## src/rtl/mil1553_word_tx.sv

```systemverilog
// MIL-STD-1553B word transmitter: sync, 16 data bits MSB first and odd parity,
// Manchester-II encoded onto the differential tx_pos/tx_neg pair.
module mil1553_word_tx #(
    parameter int unsigned CLKS_PER_HALF = 8,
    parameter int unsigned CNT_W         = 8
) (
    input  logic        clk,
    input  logic        rst,
    input  logic        tx_valid,
    output logic        tx_ready,
    input  logic [15:0] tx_data,
    input  logic        tx_cmd,
    output logic        tx_pos,
    output logic        tx_neg,
    output logic        tx_busy,
    output logic        tx_done
);

    typedef enum logic [1:0] {
        IDLE,
        SYNC,
        DATA,
        PARITY
    } state_t;

    localparam logic [CNT_W-1:0] CNT_LAST = CNT_W'(CLKS_PER_HALF - 1);
    localparam logic [CNT_W-1:0] CNT_PEN  = CNT_W'(CLKS_PER_HALF - 2);

    state_t           state;
    state_t           nxt_state;
    logic [CNT_W-1:0] cnt;
    logic [4:0]       hidx;
    logic [4:0]       nxt_hidx;
    logic [4:0]       bit_sel;
    logic [16:0]      bits_q;
    logic             cmd_q;
    logic             half_end;
    logic             word_end;
    logic             last_cycle_next;
    logic             nxt_level;

    assign half_end        = (cnt == CNT_LAST);
    assign word_end        = (state == PARITY) && (hidx == 5'd1) && half_end;
    assign last_cycle_next = (state == PARITY) && (hidx == 5'd1) && (cnt == CNT_PEN);

    // Half-bit sequencing: hidx counts half bits within the current state.
    always_comb begin
        nxt_state = state;
        nxt_hidx  = hidx + 5'd1;
        case (state)
            SYNC: begin
                if (hidx == 5'd5) begin
                    nxt_state = DATA;
                    nxt_hidx  = '0;
                end
            end
            DATA: begin
                if (hidx == 5'd31) begin
                    nxt_state = PARITY;
                    nxt_hidx  = '0;
                end
            end
            default: ;
        endcase
    end

    // bits_q holds data MSB at [16] down to parity at [0]; first half of a bit
    // carries the bit value, second half its complement.
    always_comb begin
        bit_sel   = '0;
        nxt_level = 1'b0;
        if (nxt_state == SYNC) begin
            nxt_level = (nxt_hidx < 5'd3) ? cmd_q : ~cmd_q;
        end else begin
            if (nxt_state == DATA) begin
                bit_sel = 5'd16 - {1'b0, nxt_hidx[4:1]};
            end
            nxt_level = bits_q[bit_sel] ^ nxt_hidx[0];
        end
    end

    always_ff @(posedge clk) begin
        if (rst) begin
            state    <= IDLE;
            cnt      <= '0;
            hidx     <= '0;
            bits_q   <= '0;
            cmd_q    <= 1'b0;
            tx_pos   <= 1'b0;
            tx_neg   <= 1'b0;
            tx_busy  <= 1'b0;
            tx_done  <= 1'b0;
            tx_ready <= 1'b1;
        end else begin
            tx_done <= 1'b0;
            // tx_ready is only high in IDLE or on the final parity cycle,
            // so this one branch covers both fresh and back-to-back starts.
            if (tx_valid && tx_ready) begin
                state    <= SYNC;
                cnt      <= '0;
                hidx     <= '0;
                bits_q   <= {tx_data, ~^tx_data};
                cmd_q    <= tx_cmd;
                tx_pos   <= tx_cmd;
                tx_neg   <= ~tx_cmd;
                tx_busy  <= 1'b1;
                tx_ready <= 1'b0;
            end else if (state != IDLE) begin
                if (word_end) begin
                    state   <= IDLE;
                    cnt     <= '0;
                    hidx    <= '0;
                    tx_pos  <= 1'b0;
                    tx_neg  <= 1'b0;
                    tx_busy <= 1'b0;
                end else if (half_end) begin
                    state  <= nxt_state;
                    hidx   <= nxt_hidx;
                    cnt    <= '0;
                    tx_pos <= nxt_level;
                    tx_neg <= ~nxt_level;
                end else begin
                    cnt <= cnt + 1'b1;
                    if (last_cycle_next) begin
                        tx_ready <= 1'b1;
                        tx_done  <= 1'b1;
                    end
                end
            end
        end
    end

endmodule

```

## config.mk

```make
export PLATFORM = ihp-sg13g2
export DESIGN_NAME = mil1553_word_tx
export DESIGN_NICKNAME = d
export VERILOG_FILES = /design/src/rtl/mil1553_word_tx.sv
export SDC_FILE = /design/constraint.sdc
export NUM_CORES = 1
export LEC_CHECK = 0
export CAP_MARGIN = 40
export CELL_PAD_IN_SITES_DETAIL_PLACEMENT = 0
export CELL_PAD_IN_SITES_GLOBAL_PLACEMENT = 1
export CORE_MARGIN = 20
export CORE_UTILIZATION = 35
export CTS_CLUSTER_SIZE = 5
export DETAILED_ROUTE_END_ITERATION = 10
export DONT_BUFFER_PORTS = 1
export PLACE_DENSITY = 0.58
export SYNTH_ARGS = -nofsm -noshare
export SYNTH_HDL_FRONTEND = slang
export SYNTH_SLANG_ARGS = --single-unit
```

## constraint.sdc

```tcl
create_clock -name clk -period 1.6 [get_ports clk]
set_input_delay 0 -clock clk [delete_from_list [all_inputs] [get_ports clk]]
set_output_delay 0 -clock clk [all_outputs]
set_load 0.03 [all_outputs]
```

==> impl_results.md <==
* # rows at 29
* Final hold viol count at 0
* DRC at 0
* Area of the multi-input gates at 2390 um2
* GP Congestion at 0.494
* Reg-to-reg startpoint: hidx[0]
* Max FO, Critical Path at 5
* CTS Sinks at 38
* Max_cap viols at 0
* Cells after synthesis at 306
* Reg clk slew, reported paths at 0.04 ns
* Finish-stage setup viols at 0
* Share of layout cells above drive strength 1 at 7.30%
* Worst hold start: tx_valid
* Vias per inst at 5.48
* CP startpoint: hidx[0]
* Most frequent cells in the layout: nand2_1, buf_1, tiehi, dfrbpq_1, a21oi_1
* Status: complete, no violations
* Compound-Gate Fraction of Synth Area at 13.4%
* Post-synthesis xor/xnor area fraction at 8.35%
* Initial antenna violation count at 0
* Die height at 154 um
* Worst R2R End: tx_pos
* Mux contribution to synthesized area at 1.20%
* Simple-Gate Fraction of Synth Area at 29.6%
* Clock buffer depth at 2
* Worst vdd ir at 4450 uV
* CTS tree: built
* IO Pins at 25
* First-pass GRT wire length at 14900 um
* Ys Warns at 1
* Average cell area after synthesis at 14.8 um2
* Hold Path Depth at 3
* Vias in the first global route at 2480
* DP HPWL at 6910 um
* Leakage at 450 nW
* Fmax at 633 MHz
* Layout Cells excl Fill at 411
* Largest family of logic cells by synthesized area: simple AND/OR/NAND/NOR gates
* Ys flop type: dfrbpq_1
* Drt total wl at 9180 um
* Crit path launch type: register
* Cts bufs inserted at 9
* Core area at 12400 um2
* Hold EP: tx_busy
* Worst Hold Class: in -> reg
* Rel. slew slack at 85.7%
* GRT Residual Overflow at 0
* CTS root buf: buf_4
* Worst path arrival time at 1.69 ns
* Largest net degree at the start of global routing at 15
* Ant. Diodes at 0
* Post-route minimum period at 1.58 ns
* Flops & latches, synth at 38
* Slew Viols, Final at 0
* Unrepaired setup endpoints after global routing: true
* Clock latency on the worst-skew pair at 0.23 ns
* WL/cell at 22.3 um
* Total GRT Usage at 5.60%
* Dpl cell area at 4980 um2
* Cell depth of the worst flop-to-flop path at 8
* H-tree levels at 3
* Initial Util at 36.4%
* Initial drt markers at 101
* Fill cell count at 798
* Post-synth cell types at 33
* Pwr/cell area at 362 nW/um2
* Area Overhead vs Synth at 21.8%
* Die ar. at 23600 um2
* Cells after DPL at 377
* R2R Setup Slk at 0.02 ns
* Crit. End Element: register
* Worst-Margin Slew at 0.358 ns
* Register area share after synthesis at 41.2%
* Routed vias at 2254
* Worst Path Required at 1.71 ns
* Post-synthesis cell area at 4520 um2
* Antenna-violating nets left at 0
* Fin area at 5500 um2
* Port-buffer cells at 0
* Crit Path Class: reg -> reg
* DRT Pass-1 Iters at 4
* Worst clock skew at 0.00970 ns
* Seq. cell area at 1870 um2
* Commonest non-fill, non-tap cell in the layout: nand2_1
* Final period util at 98.7%
* Pins over their fanout limit at 0
* Die width at 154 um
* TAP cells at 0
* Final nets at 431
[through the flow]
step / worst slack [ns] / power, mW / setup TNS [ns] / util (%) / hold WS (ns)
final: 0.0210 / 1.99 / 0 / 44.3 / 0.0389
after global routing: -0.0972 / 2.08 / -0.168 / 44.3 / 0.0325
after CTS: 0.00000255 / 2.02 / 0 / 43.9 / 0.0121
after detailed placement: 0.00636 / 1.52 / 0 / 40.1 / 0.0624
after global placement: 0.00807 / 1.52 / 0 / 40.1 / 0.0632
after floorplan: 0.197 / 1.49 / 0 / - / 0.0968
[worst max-delay path by stage]
stage | to | cells past startpoint
4_1_cts | tx_pos | 8
2_1_floorplan | tx_pos | 9
3_5_place_dp | tx_pos | 10
6_report | tx_pos | 8
3_3_place_gp | tx_pos | 9
5_1_grt | tx_pos | 8
[timing repair]
action / CTS / global route
resized for setup: 2 / 9
hold endpoints to repair: 23 / 0
hold buffers: 20 / 0
setup endpoints to repair: 2 / 5
setup buffers: 0 / 1
pin swaps: 4 / 8
[critical path: stages (launching register included)]
cell,delay (ns)
dfrbpq_2,0.22
nor4_2,0.19
a22oi_1,0.11
nand2b_1,0.11
a221oi_1,0.22
nand4_1,0.20
a21o_1,0.18
a221oi_1,0.15
or3_1,0.10
[state kept, by name, indices dropped and copies added, names as in the netlist]
name and count:
hidx 5, tx_done 1, cnt 8, bits_q 17, cmd_q 1, state 2
tx_pos 1, tx_neg 1, tx_busy 1, tx_ready 1
[Yosys cell counts, types with 6 or more instances]
cell type | count | area (um2)
nor3_1 | 11 | 99.8
a22oi_1 | 7 | 75.9
dfrbpq_1 | 38 | 1860
xor2_1 | 9 | 131
buf_1 | 7 | 50.8
nor2_1 | 23 | 167
inv_1 | 10 | 54.4
nand2_1 | 50 | 363
nor2b_1 | 9 | 81.6
xnor2_1 | 17 | 247
nand4_1 | 7 | 76.2
nand2b_1 | 11 | 99.8
and2_1 | 6 | 54.4
o21ai_1 | 17 | 154
nand3_1 | 7 | 63.5
a21oi_1 | 32 | 290
[cells by family (layout without fill, tap and decap cells)]
| logic type | count (synthesis) | after routing |
|---|---|---|
| other | 1 | 38 |
| DFF | 38 | 38 |
| and+or+nand+nor | 149 | 149 |
| xor gates and xnor gates | 26 | 26 |
| muxes | 3 | 3 |
| AOI/OAI and AO/OA | 62 | 62 |
| buffers and inverters | 27 | 95 |
[layer usage]
metal | vias up | global-route usage (%) | routed length, um
Metal1 | 1250 | - | -
Metal2 | 989 | 12.8 | 4500
Metal3 | 15 | 9.90 | 4600
Metal4 | 0 | 0 | 82
Metal5 | - | 0 | 0
[report_power, final]
part | total (mW) | internal [mW] | switching, mW
combinational | 0.191 | 0.0999 | 0.0909
sequential | 1.36 | 1.33 | 0.0261
clock | 0.443 | 0.210 | 0.232
[layout make-up]
type	instances	area share, %
Inverter	10	1.02
Clock buffer	9	2.37
Tie cell	38	5.01
Sequential cell	38	33.9
Clock inverter	2	0.198
Multi-Input combinational cell	240	43.4
Timing Repair Buffer	74	14.1
Note: power is estimated with default switching activity, not from simulation.
